[config.mk]
export PLATFORM = ihp-sg13g2
export DESIGN_NAME = useq_clkgen
export DESIGN_NICKNAME = d
export VERILOG_FILES = /design/src/rtl/useq_clkgen_pkg.sv /design/src/rtl/useq_clkgen.sv
export SDC_FILE = /design/constraint.sdc
export NUM_CORES = 1
export LEC_CHECK = 0
export ABC_CLOCK_PERIOD_IN_PS = 1600
export BUFFER_PORTS_ARGS = -buffer_cell sg13g2_buf_1
export CAP_MARGIN = 40
export CORE_AREA = 18 18 81 84
export DETAILED_ROUTE_END_ITERATION = 6
export DIE_AREA = 0 0 99 102
export PLACE_DENSITY = 0.7
export SLEW_MARGIN = 15
export SYNTH_ARGS = -nofsm -noshare
export SYNTH_HDL_FRONTEND = slang
export SYNTH_SLANG_ARGS = --single-unit
[constraint.sdc]
create_clock -name clk -period 1.6 [get_ports clk]
set_clock_uncertainty 0.2 [all_clocks]
set_input_delay 0.08 -clock clk [delete_from_list [all_inputs] [get_ports clk]]
set_output_delay 0.08 -clock clk [all_outputs]
set_load 0.02 [all_outputs]
[src/rtl/useq_clkgen_pkg.sv]
// Shared definitions for the microsequencer clock-enable generator: state encoding,
// default bus timeout and the post-completion state selection.
package useq_clkgen_pkg;

  typedef enum logic [1:0] {
    StRun  = 2'b00,
    StWait = 2'b01,
    StHalt = 2'b10
  } useq_state_e;

  localparam int unsigned TimeoutDefault = 127;

  // After a microword executes, stop again if single-stepping at console level or on a one-shot step.
  function automatic useq_state_e after_exec_state(logic step_en, logic one_shot);
    return (step_en | one_shot) ? StHalt : StRun;
  endfunction

endpackage

[src/rtl/useq_clkgen.sv]
// KS10 microsequencer clock enable: stalls on outstanding bus cycles, times out hung
// cycles as NXM, and implements console micro-breakpoint and single-step halting.
module useq_clkgen
  import useq_clkgen_pkg::*;
#(
  parameter int unsigned TIMEOUT = TimeoutDefault,
  parameter int unsigned CNTW    = 8
) (
  input  logic            clk,
  input  logic            rst,
  input  logic            cromMEMWAIT,
  input  logic            busACK,
  input  logic [0:11]     uaddr,
  input  logic            brkEN,
  input  logic [0:11]     brkADDR,
  input  logic            stepEN,
  input  logic            stepREQ,
  input  logic            contREQ,
  output logic            clken,
  output logic            halted,
  output logic            busNXM,
  output logic [CNTW-1:0] waitCNT
);

  localparam logic [CNTW-1:0] TimeoutCnt = CNTW'(TIMEOUT);

  useq_state_e     r_state, w_state_next;
  logic [CNTW-1:0] r_wait_cnt, w_wait_cnt_next;
  logic            r_one_shot, w_one_shot_next;
  logic            r_skip_brk, w_skip_brk_next;
  logic            w_brk_hit;
  logic            w_clken;
  logic            w_nxm;

  always_ff @(posedge clk) begin
    if (rst) begin
      r_state    <= StRun;
      r_wait_cnt <= '0;
      r_one_shot <= 1'b0;
      r_skip_brk <= 1'b0;
    end else begin
      r_state    <= w_state_next;
      r_wait_cnt <= w_wait_cnt_next;
      r_one_shot <= w_one_shot_next;
      r_skip_brk <= w_skip_brk_next;
    end
  end

  assign w_brk_hit = brkEN & (uaddr == brkADDR) & ~r_skip_brk;

  always_comb begin
    w_state_next    = r_state;
    w_wait_cnt_next = r_wait_cnt;
    w_one_shot_next = r_one_shot;
    w_skip_brk_next = r_skip_brk;
    w_clken         = 1'b0;
    w_nxm           = 1'b0;
    case (r_state)
      StRun: begin
        if (w_brk_hit) begin
          w_state_next = StHalt;
        end else if (cromMEMWAIT && !busACK) begin
          w_state_next    = StWait;
          w_wait_cnt_next = CNTW'(1);
        end else begin
          w_clken      = 1'b1;
          w_state_next = after_exec_state(stepEN, r_one_shot);
        end
      end
      StWait: begin
        if (busACK) begin
          w_clken         = 1'b1;
          w_wait_cnt_next = '0;
          w_state_next    = after_exec_state(stepEN, r_one_shot);
        end else if (r_wait_cnt == TimeoutCnt) begin
          w_nxm           = 1'b1;
          w_clken         = 1'b1;
          w_wait_cnt_next = '0;
          w_state_next    = after_exec_state(stepEN, r_one_shot);
        end else begin
          w_wait_cnt_next = r_wait_cnt + CNTW'(1);
        end
      end
      StHalt: begin
        // skipBrk lets the halted-on microword execute once without re-breaking.
        if (stepREQ) begin
          w_state_next    = StRun;
          w_one_shot_next = 1'b1;
          w_skip_brk_next = 1'b1;
        end else if (contREQ) begin
          w_state_next    = StRun;
          w_one_shot_next = 1'b0;
          w_skip_brk_next = 1'b1;
        end
      end
      default: begin
        w_state_next = StRun;
      end
    endcase
    if (w_clken) begin
      w_one_shot_next = 1'b0;
      w_skip_brk_next = 1'b0;
    end
  end

  // Reset forces execution of word 0000 and suppresses any stale timeout indication.
  assign clken   = w_clken | rst;
  assign busNXM  = w_nxm & ~rst;
  assign halted  = (r_state == StHalt);
  assign waitCNT = r_wait_cnt;

endmodule

# Word level (Yosys, flattened, before mapping)
# Cells that the tools add are included.
[totals] reg_bits=12 output_inout_bits=11 elab_cells=53 in_bits=32
[op_classes] n_reduce_logical=9 bitwise_logic=7 addsub=1 mux=24 eq_ne=8
[op_table] operator="$mux 8" count=4
[op_table] operator="$pmux 8 s2" count=1
[op_table] operator="$mux 2" count=7
[op_table] operator="$eq 12x12->1" count=1
[op_table] operator="$mux 1" count=10
[op_table] operator="$add 8x1->8 const B" count=1
[op_table] operator="$eq 8x7->1 const B" count=1
[op_table] operator="$ne 3x3->1 const B" count=2
[op_table] operator="$pmux 2 s3" count=1
[op_table] operator="$ne 2x2->1 const B" count=2
[op_table] operator="$reduce_and 2->1" count=2
[op_table] operator="$reduce_bool 2->1" count=2
[op_table] operator="$and 1x1->1" count=3
[op_table] operator="$reduce_and 3->1" count=1
[op_table] operator="$eq 2x1->1 const B" count=1
[op_table] operator="$eq 2x2->1 const B" count=1
[op_table] operator="$logic_not 2->1" count=1
[op_table] operator="$not 1->1" count=2
[op_table] operator="$or 1x1->1" count=2
[op_table] operator="$pmux 1 s2" count=1
[op_table] operator="$reduce_or 2->1" count=1
[op_table] operator="$logic_and 1x1->1" count=1
[op_table] operator="$logic_not 1->1" count=1

# Longest topological paths before layout
# Gate-level depths: netlist of run 1.
[logic_depth] ltp_word=6 ltp_mapped=6 depth_no_buf=5

# Worst setup path after synthesis of run 1
# Ideal clock, no wire load.
[synth_path] kind="register -> output" from="register r_wait_cnt[0], in the netlist waitCNT[0]" to="output port busNXM" slack_ns=0.352 path_buffers=1 stages_incl_launch_ff=5 arrival_time_ns=0.968 required_ns=1.320 cell_sequence="dfrbpq_1 buf_2 nand4_1 or2_1 nor4_1"
[synth_between] elab_chain_len=5
[synth_rtl] item="start: declaration" line_no="useq_clkgen.sv:28" source="logic [CNTW-1:0] r_wait_cnt, w_wait_cnt_next;"
[synth_rtl] item="start signal: assignment" line_no="useq_clkgen.sv:43" source="r_wait_cnt <= w_wait_cnt_next;"
[synth_rtl] item="$eq 8x7->1" line_no="useq_clkgen.sv:75" source="end else if (r_wait_cnt == TimeoutCnt) begin"
[synth_rtl] item="$mux 1" line_no="useq_clkgen.sv:75"
[synth_rtl] item="$mux 1" line_no="useq_clkgen.sv:71" source="if (busACK) begin"
[synth_rtl] item="$mux 1" line_no="useq_clkgen.sv:58" source="case (r_state)"
[synth_rtl] item="$and 1x1->1" line_no="useq_clkgen.sv:108" source="assign busNXM = w_nxm & ~rst;"
[synth_rtl] item="end: declaration" line_no="useq_clkgen.sv:21" source="output logic busNXM,"
# No other way between the ends.

# Worst setup path in the final report of run 1
[layout_path] from="register r_wait_cnt[3], in the netlist waitCNT[3]" to="output port clken"
[layout_between] elab_chain_len=5
[layout_rtl] item="$eq 8x7->1" line_no="useq_clkgen.sv:75"
[layout_rtl] item="$mux 1" line_no="useq_clkgen.sv:75"
[layout_rtl] item="$mux 1" line_no="useq_clkgen.sv:71"
[layout_rtl] item="$pmux 1 s2" line_no="useq_clkgen.sv:58"
[layout_rtl] item="$or 1x1->1" line_no="useq_clkgen.sv:107" source="assign clken = w_clken | rst;"
[layout_rtl] item="end: declaration" line_no="useq_clkgen.sv:19" source="output logic clken,"
# No other way between the ends.

==> results of run 1 <==
-- state kept, by name (all words and copies together) (netlist names) --
register / count
waitCNT: 8
r_state: 2
r_one_shot: 1
r_skip_brk: 1
-- cell usage in the layout (no fill, tap or decap), types with 5 or more instances in the layout --
cell,n
nor2b_1,8
buf_1,48
a21oi_1,13
inv_1,5
xnor2_1,12
nand3_1,6
tiehi,12
nand2_1,7
o21ai_1,12
dfrbpq_1,11
nor4_1,5
nor2_1,7
-- path summary, 6_finish.rpt --
kind                     end  slack [ns]  cells past startpoint
setup / recovery       clken        0.11                      7
hold reg to reg   r_skip_brk        0.10                      2
hold / removal    waitCNT[7]        0.01                      3
setup reg to reg  r_one_shot        0.16                      6
-- routing by layer --
| metal | vias to the layer above | share of wire | GRT usage |
|---|---|---|---|
| Metal3 | 38 | 0.44 | 0.0907 |
| Metal5 | - | 0 | 0 |
| Metal4 | 0 | 0.042 | 0 |
| Metal1 | 567 | - | - |
| Metal2 | 447 | 0.51 | 0.157 |
-- power by group through the flow --
| stage | Clock (µW) | Sequential, µW | Combinational (µW) |
|---|---|---|---|
| finish | 102 | 414 | 108 |
| global route | 119 | 413 | 121 |
| CTS | 108 | 413 | 107 |
| detailed placement | 0 | 422 | 99.8 |
| global placement | 0 | 422 | 97.4 |
| floorplan | 0 | 421 | 64.2 |
-- stage by stage --
stage | power [µW] | util
after CTS | 628 | 0.547
after detailed placement | 522 | 0.524
final | 623 | 0.555
after floorplan | 485 | -
after global routing | 653 | 0.555
after global placement | 519 | 0.524
-- cells by family (layout without fill, tap and decap cells) --
logic type / Yosys count / count (layout) / share of synthesized area
AO/OA/AOI/OAI: 32 / 32 / 0.185
AND/OR/NAND/NOR: 58 / 58 / 0.331
other: 1 / 12 / 0.00424
flip-flops: 12 / 12 / 0.343
XOR/XNOR: 12 / 12 / 0.102
buffers and inverters: 9 / 61 / 0.0350
-- area by class of cell --
type / instances / share of cell area
Sequential cell: 12 / 0.265
Clock buffer: 3 / 0.0122
Timing Repair Buffer: 53 / 0.190
Inverter: 5 / 0.0122
Multi-Input combinational cell: 102 / 0.482
Tie cell: 12 / 0.0391
-- worst max-delay path, cell delays in order (launching register included) --
cell and delay (ns):
dfrbpq_1 0.25, nand4_1 0.13, buf_2 0.11, nor3_2 0.15, nor2_1 0.06, nor2b_1 0.10
or3_2 0.12, buf_1 0.12
-- repair_timing --
| action | 4_1_cts | 5_1_grt |
|---|---|---|
| hold endpoints to repair | 5 | 0 |
| setup endpoints to repair | 0 | 3 |
| gates resized for setup | 0 | 4 |
| hold buffers | 4 | 0 |
| setup buffers | 0 | 2 |
==> reports/results.tsv, run 1 <==
stage	metric	value	unit
power	internal power component	497	µW
sta	worst hold slack	0.0127	ns
sta	Max-slew headroom	0.860	
placement	placed cell areas	2100	µm²
clocking	buffer depth of the longest clock path	2	
global_route	Overflow after GRT	0	
logic_synthesis	Synth cell types	27	
clocking	clock-pin transition on the worst setup and hold timing paths	0.08	ns
placement	Placed Cells	178	
route	Initial DRC Count	114	
placement	GPL Wtd Cong	0.602	
sta	setup TNS	0	ns
power	leakage	0.118	µW
global_route	global-route wire length before repair	6780	µm
final_layout	Layout Cells excl Fill	187	
logic_synthesis	Yosys top cell by area	dfrbpq_1	
clocking	Root Buffer	buf_2	
floorplan	die width	99	µm
route	number of vias per cell	5.63	
setup_path	Crit Path Max Fanout	6	
logic_synthesis	most instantiated library cell after synthesis	a21oi_1	
logic_synthesis	Commonest cells post-synth	a21oi_1, dfrbpq_1, o21ai_1, xnor2_1	
global_route	total track usage	0.0604	
logic_synthesis	Synth area leaders	dfrbpq_1, xnor2_1, a21oi_1, o21ai_1, nor2b_1	
route	Metal3 WL	1840	µm
min_path	hold path startpoint	busACK	
clocking	CTS tree	built	
final_layout	fill count	242	
power	Clk pwr share	0.163	
floorplan	Tapcell Cnt	0	
logic_synthesis	Seq/Total Area, Yosys	0.343	
global_route	largest net degree at the start of global routing	9	
logic_synthesis	Yosys warnings	1	
sta	Worst Max-Slew Pin Slew	0.351	ns
floorplan	Die H	102	µm
sta	max-slew violations	0	
clocking	later-pin clock latency in the skew report	0.18	ns
setup_path	CP startpoint kind	register	
power	Peak VDD IR	0.00411	V
sta	Final setup viols	0	
min_path	class of the worst hold path	in -> reg	
power	Sw Share	0.202	
placement	PortBufs	42	
final_layout	Finished Cell Area	2230	µm²
final_layout	Antenna diodes	0	
power	Pwr Density	280	nW/µm²
route	WL Metal2	2140	µm
logic_synthesis	flops & latches, synth	12	
sta	fin worst setup slack	0.108	ns
route	routed wl Metal4	176	µm
power	Flop pwr share	0.664	
logic_synthesis	Synth Cell Area	1710	µm²
setup_path	CP Capture Type	output pin	
global_route	vias in the first global route	1046	
setup_path	Crit. Startpoint	waitCNT[3]	
route	DRC violations left	0	
final_layout	Layout Nets	221	
final_layout	area taken by multi-input logic gates	1070	µm²
floorplan	Starting Density	0.427	
power	Logic pwr share	0.173	
route	drt pass-1 iters	4	
setup_path	WP data required	1.32	ns
run_status	run status	finished, final reports clean	
job	max_cap viols	0	
power	sw power	126	µW
floorplan	# IOs	43	
setup_path	Setup CP Type	reg -> out	
clocking	H-tree Lvls	1	
logic_synthesis	Synth Area per Inst	13.8	µm²
sta	Final period util	0.932	
setup_path	worst endpoint data arrival time	1.21	ns
floorplan	# rows	17	
route	ANT nets after route	0	
sta	Final Hold Vio Count	0	
logic_synthesis	top-area cell type share of the netlist area	0.343	
placement	pre-CTS WS	0.233	ns
global_route	initial antenna violation count	0	
floorplan	area of the die	10100	µm²
setup_path	worst reg2reg path startpoint	r_state[0]	
sta	max-fanout violation count	0	
route	mean routed wirelength per cell	22.2	µm
sta	maximum clock rate	0.670	GHz
placement	Detailed Place HPWL	3310	µm
floorplan	Core Region	4010	µm²
clocking	CTS Buf Count	3	
route	vias post-DR	1052	
sta	clock period minus worst slack	1.49	ns
clocking	clock sink total	12	
route	WL final	4150	µm
logic_synthesis	cells after synthesis	124	
final_layout	storage element area	590	µm²
logic_synthesis	Most used DFF post-synth	dfrbpq_1	
final_layout	fraction of layout cells with a size suffix above 1	0.0695	
final_layout	Synth-to-Final Area Change	30.0	%
No activity file was read; power rests on OpenSTA's default activity.
==> run 2: changes to the inputs <==
--- a/config.mk
+++ b/config.mk
@@ -8,10 +8,11 @@
 export ABC_CLOCK_PERIOD_IN_PS = 1600
 export BUFFER_PORTS_ARGS = -buffer_cell sg13g2_buf_1
 export CAP_MARGIN = 40
-export CORE_AREA = 18 18 81 84
+export CELL_PAD_IN_SITES_DETAIL_PLACEMENT = 1
+export CELL_PAD_IN_SITES_GLOBAL_PLACEMENT = 2
+export CORE_UTILIZATION = 29
 export DETAILED_ROUTE_END_ITERATION = 6
-export DIE_AREA = 0 0 99 102
-export PLACE_DENSITY = 0.7
+export PLACE_DENSITY = 0.78
 export SLEW_MARGIN = 15
 export SYNTH_ARGS = -nofsm -noshare
 export SYNTH_HDL_FRONTEND = slang
==> reports/results.tsv, run 2 (synthesis results as in run 1) <==
stage	metric	value	unit
final_layout	most frequent cells in the layout	buf_1, a21oi_1, xnor2_1, o21ai_1, tiehi	
route	Initial DRC Count	73	
route	drt pass-1 iters	4	
global_route	largest net degree at the start of global routing	9	
clocking	later-pin clock latency in the skew report	0.17	ns
setup_path	Reg2Reg Depth	6	
global_route	total track usage	0.0520	
sta	max-slew violations	0	
placement	PortBufs	42	
route	mean routed wirelength per cell	24.7	µm
placement	pre-CTS WS	0.179	ns
placement	placed cell areas	2120	µm²
final_layout	storage element area	591	µm²
route	ANT nets after route	0	
setup_path	Crit Path Max Fanout	6	
sta	worst hold slack	0.0304	ns
global_route	vias in the first global route	1136	
sta	maximum clock rate	0.662	GHz
sta	Final setup viols	0	
route	number of vias per cell	5.60	
power	power consumption	665	µW
floorplan	Tapcell Cnt	0	
route	DRC violations left	0	
run_status	run status	finished, final reports clean	
route	WL final	4620	µm
min_path	Hold Path Depth	5	
sta	Final period util	0.945	
clocking	CTS tree	built	
floorplan	Core Region	5480	µm²
setup_path	WP data required	1.32	ns
setup_path	CP Capture Type	output pin	
power	leakage	0.191	µW
sta	Max-slew headroom	0.847	
sta	clock period minus worst slack	1.51	ns
sta	max-fanout violation count	0	
clocking	clock sink total	12	
sta	Final Hold Vio Count	0	
floorplan	Starting Density	0.312	
clocking	Root Buffer	buf_4	
route	vias post-DR	1048	
setup_path	worst endpoint data arrival time	1.23	ns
final_layout	Layout Nets	221	
placement	GPL Wtd Cong	0.514	
clocking	clock-pin transition on the worst setup and hold timing paths	0.05	ns
floorplan	die width	112	µm
power	Peak VDD IR	0.00127	V
final_layout	Synth-to-Final Area Change	29.7	%
setup_path	Setup CP Type	reg -> out	
final_layout	Finished Cell Area	2220	µm²
floorplan	area of the die	12500	µm²
final_layout	fill count	433	
global_route	global-route wire length before repair	7240	µm
floorplan	# rows	19	
floorplan	# IOs	43	
floorplan	Die H	112	µm
final_layout	fraction of layout cells with a size suffix above 1	0.0588	
power	Pwr Density	299	nW/µm²
min_path	class of the worst hold path	in -> reg	
final_layout	Layout Cells excl Fill	187	
global_route	Overflow after GRT	0	
sta	fin worst setup slack	0.0884	ns
placement	Placed Cells	180	
sta	Worst Max-Slew Pin Slew	0.384	ns
final_layout	Largest register FFs	8	
clocking	CTS Buf Count	3	
setup_path	CP startpoint kind	register	
clocking	buffer depth of the longest clock path	2	
global_route	initial antenna violation count	0	
placement	Detailed Place HPWL	3860	µm
final_layout	commonest non-fill, non-tap cell in the layout	buf_1	
job	max_cap viols	0	
final_layout	Antenna diodes	0	
clocking	H-tree Lvls	1	
final_layout	area taken by multi-input logic gates	1060	µm²
==> run 2: changes by cell type in the layout (fill, tap and decap cells not counted), sizes merged <==
cell	previous run	this run
buf	52	53
dlygate4sd3	4	3
==> run 2: path summary, 6_finish.rpt <==
path                    from    endpoint  slack [ns]
setup / recovery  waitCNT[3]       clken        0.09
hold / removal        stepEN  r_state[1]        0.03
setup reg to reg  r_skip_brk  waitCNT[7]        0.29
hold reg to reg   waitCNT[7]  waitCNT[7]        0.12
==> run 2: final cells by class <==
cell class	instances	area share
Clock buffer	3	0.0196
Inverter	5	0.0123
Multi-Input combinational cell	102	0.476
Sequential cell	12	0.266
Tie cell	12	0.0392
Timing Repair Buffer	53	0.186
==> run 2: report_power, final <==
group	internal, µW	switching [µW]
Sequential	413	2.64
Clock	69.3	70.6
Combinational	47.5	61.5
==> run 2: worst max-delay path, cell delays in order, from the launching register on <==
cell and delay (ns):
dfrbpq_1 0.25, nand4_1 0.13, buf_2 0.11, nor3_1 0.16, nor2_1 0.07, nor2b_1 0.10, or3_2 0.12, buf_1 0.12
==> run 2: what timing repair did <==
item | 4_1_cts | 5_1_grt
endpoints found under the setup margin | 0 | 2
hold buffers | 3 | 0
setup buffers | 0 | 1
endpoints found under the hold margin | 2 | 0
resized for setup | 0 | 2
==> run 2: per-layer routing <==
layer   global-route usage  wire length, µm  part of all wire
Metal2               0.136             2700              0.59
Metal4                   0               54             0.012
Metal5                   0                0                 0
Metal3              0.0791             1860              0.40
==> run 2: stage by stage <==
stage               setup TNS [ns]   util
floorplan                        0      -
global placement                 0  0.386
detailed placement               0  0.386
CTS                              0  0.403
global route              -0.00357  0.405
finish                           0  0.405
==> run 3: changes to the inputs <==
--- a/config.mk
+++ b/config.mk
@@ -10,6 +10,7 @@
 export CAP_MARGIN = 40
 export CELL_PAD_IN_SITES_DETAIL_PLACEMENT = 1
 export CELL_PAD_IN_SITES_GLOBAL_PLACEMENT = 2
+export CORE_MARGIN = 25
 export CORE_UTILIZATION = 29
 export DETAILED_ROUTE_END_ITERATION = 6
 export PLACE_DENSITY = 0.78
==> reports/results.tsv, run 3 (synthesis results as in run 1) <==
stage	metric	value	unit
route	number of vias per cell	5.82	
power	leakage	0.191	µW
sta	Max-slew headroom	0.862	
sta	Worst Max-Slew Pin Slew	0.346	ns
clocking	CTS tree	built	
run_status	run status	finished, final reports clean	
final_layout	most frequent cells in the layout	buf_1, a21oi_1, xnor2_1, o21ai_1, tiehi	
min_path	Hold Path Depth	4	
power	Clk pwr share	0.213	
placement	PortBufs	42	
setup_path	Reg2Reg Depth	6	
setup_path	Top cell by count, worst path	buf_1	
floorplan	Starting Density	0.312	
clocking	clock sink total	12	
power	Logic pwr share	0.166	
sta	Final period util	0.918	
setup_path	r2r setup slk	0.16	ns
clocking	buffer depth of the longest clock path	2	
sta	Final setup viols	0	
setup_path	WP data required	1.32	ns
route	drt pass-1 iters	4	
min_path	hold path startpoint	contREQ	
setup_path	worst endpoint data arrival time	1.19	ns
power	Peak VDD IR	0.00192	V
power	Pwr Density	303	nW/µm²
route	mean routed wirelength per cell	27.9	µm
setup_path	Setup CP Type	reg -> out	
final_layout	area taken by multi-input logic gates	1070	µm²
final_layout	fill count	430	
floorplan	# rows	19	
floorplan	# IOs	43	
route	vias post-DR	1076	
global_route	vias in the first global route	1119	
clocking	Post CTS Setup Buffer Count	0	
final_layout	fraction of layout cells with a size suffix above 1	0.0595	
placement	GPL Wtd Cong	0.503	
placement	Placed Cells	179	
setup_path	Reg-to-Reg End	r_one_shot	
sta	maximum clock rate	0.681	GHz
setup_path	slowest stage delay, CP	0.25	ns
final_layout	Layout Cells excl Fill	185	
final_layout	Antenna diodes	0	
clocking	clock-pin transition on the worst setup and hold timing paths	0.05	ns
job	max_cap viols	0	
setup_path	CP startpoint kind	register	
placement	pre-CTS WS	0.168	ns
sta	setup TNS	0	ns
route	DRC violations left	0	
min_path	Hold Path Sink	r_state[1]	
floorplan	Die H	127	µm
route	WL final	5170	µm
global_route	largest net degree at the start of global routing	9	
sta	clock period minus worst slack	1.47	ns
sta	RSZ-0062 raised after global routing	false	
setup_path	worst reg2reg path startpoint	r_state[0]	
route	Initial DRC Count	50	
placement	Detailed Place HPWL	4350	µm
sta	max-fanout violation count	0	
floorplan	Core Region	5480	µm²
floorplan	Tapcell Cnt	0	
final_layout	Layout Nets	219	
floorplan	die width	127	µm
final_layout	commonest non-fill, non-tap cell in the layout	buf_1	
global_route	total track usage	0.0443	
global_route	initial antenna violation count	0	
sta	max-slew violations	0	
setup_path	Crit Path Max Fanout	7	
floorplan	area of the die	16100	µm²
sta	Final Hold Vio Count	0	
power	sw power	140	µW
power	internal power component	530	µW
final_layout	fin util	0.404	
clocking	CTS Buf Count	3	
setup_path	CP Cell Sequence	nand4_1, buf_1, or2_1, nor4_1, buf_1	
power	power consumption	670	µW
global_route	global-route wire length before repair	7850	µm
final_layout	storage element area	590	µm²
route	ANT nets after route	0	
min_path	class of the worst hold path	in -> reg	
setup_path	crit path max-delay cell type	dfrbpq_1	
power	Flop pwr share	0.620	
clocking	Root Buffer	buf_4	
global_route	Overflow after GRT	0	
final_layout	Largest register FFs	8	
final_layout	Synth-to-Final Area Change	29.2	%
clocking	H-tree Lvls	1	
setup_path	CP Capture Type	output pin	
power	Sw Share	0.209	
sta	fin worst setup slack	0.131	ns
clocking	later-pin clock latency in the skew report	0.17	ns
## run 3: power groups by stage
stage | logic, µW | registers (µW) | clock network, µW
2_1_floorplan | 64.2 | 421 | 0
3_3_place_gp | 101 | 421 | 0
3_5_place_dp | 106 | 421 | 0
4_1_cts | 111 | 416 | 143
5_1_grt | 125 | 416 | 152
6_report | 111 | 416 | 143
## run 3: repair_timing
action / CTS / global route
gates resized for setup: 0 / 3
endpoints found under the hold margin: 5 / 0
hold buffers: 3 / 0
setup endpoints to repair: 0 / 2
## run 3: final cells by class
type,instances,share of cell area
Multi-Input combinational cell,102,0.483
Sequential cell,12,0.266
Timing Repair Buffer,51,0.180
Tie cell,12,0.0393
Clock buffer,3,0.0197
Inverter,5,0.0123
## run 3: worst max path at each step
| stage | start | to | slack [ns] | depth (start not counted) |
|---|---|---|---|---|
| final | waitCNT[2] | busNXM | 0.13 | 5 |
| after CTS | waitCNT[1] | clken | 0.04 | 6 |
| after global placement | brkADDR[2] | waitCNT[7] | 0.21 | 7 |
| after global routing | waitCNT[2] | busNXM | 0.003 | 5 |
| after floorplan | waitCNT[0] | busNXM | 0.35 | 4 |
| after detailed placement | brkADDR[2] | waitCNT[7] | 0.17 | 7 |
## run 3: through the flow
step / hold WS, ns / cell area [µm²]
finish: 0.0123 / 2210
global route: 0.0246 / 2210
CTS: 0.0265 / 2200
detailed placement: 0.104 / 2110
global placement: 0.0981 / 2110
floorplan: -0.0595 / 1790
## run 3: layer usage
metal	track usage	wire [µm]	part of all wire	vias to the layer above
Metal1	-	-	-	564
Metal2	0.122	3060	0.59	492
Metal3	0.0622	1990	0.39	20
Metal4	0	110	0.021	0
Metal5	0	0	0	-
## run 3: critical path: cells and delay by family (launching register included)
kind	cells	cell delay (ns)
and+or+nand+nor	3	0.47
DFF	1	0.25
buffers and inverters	2	0.29
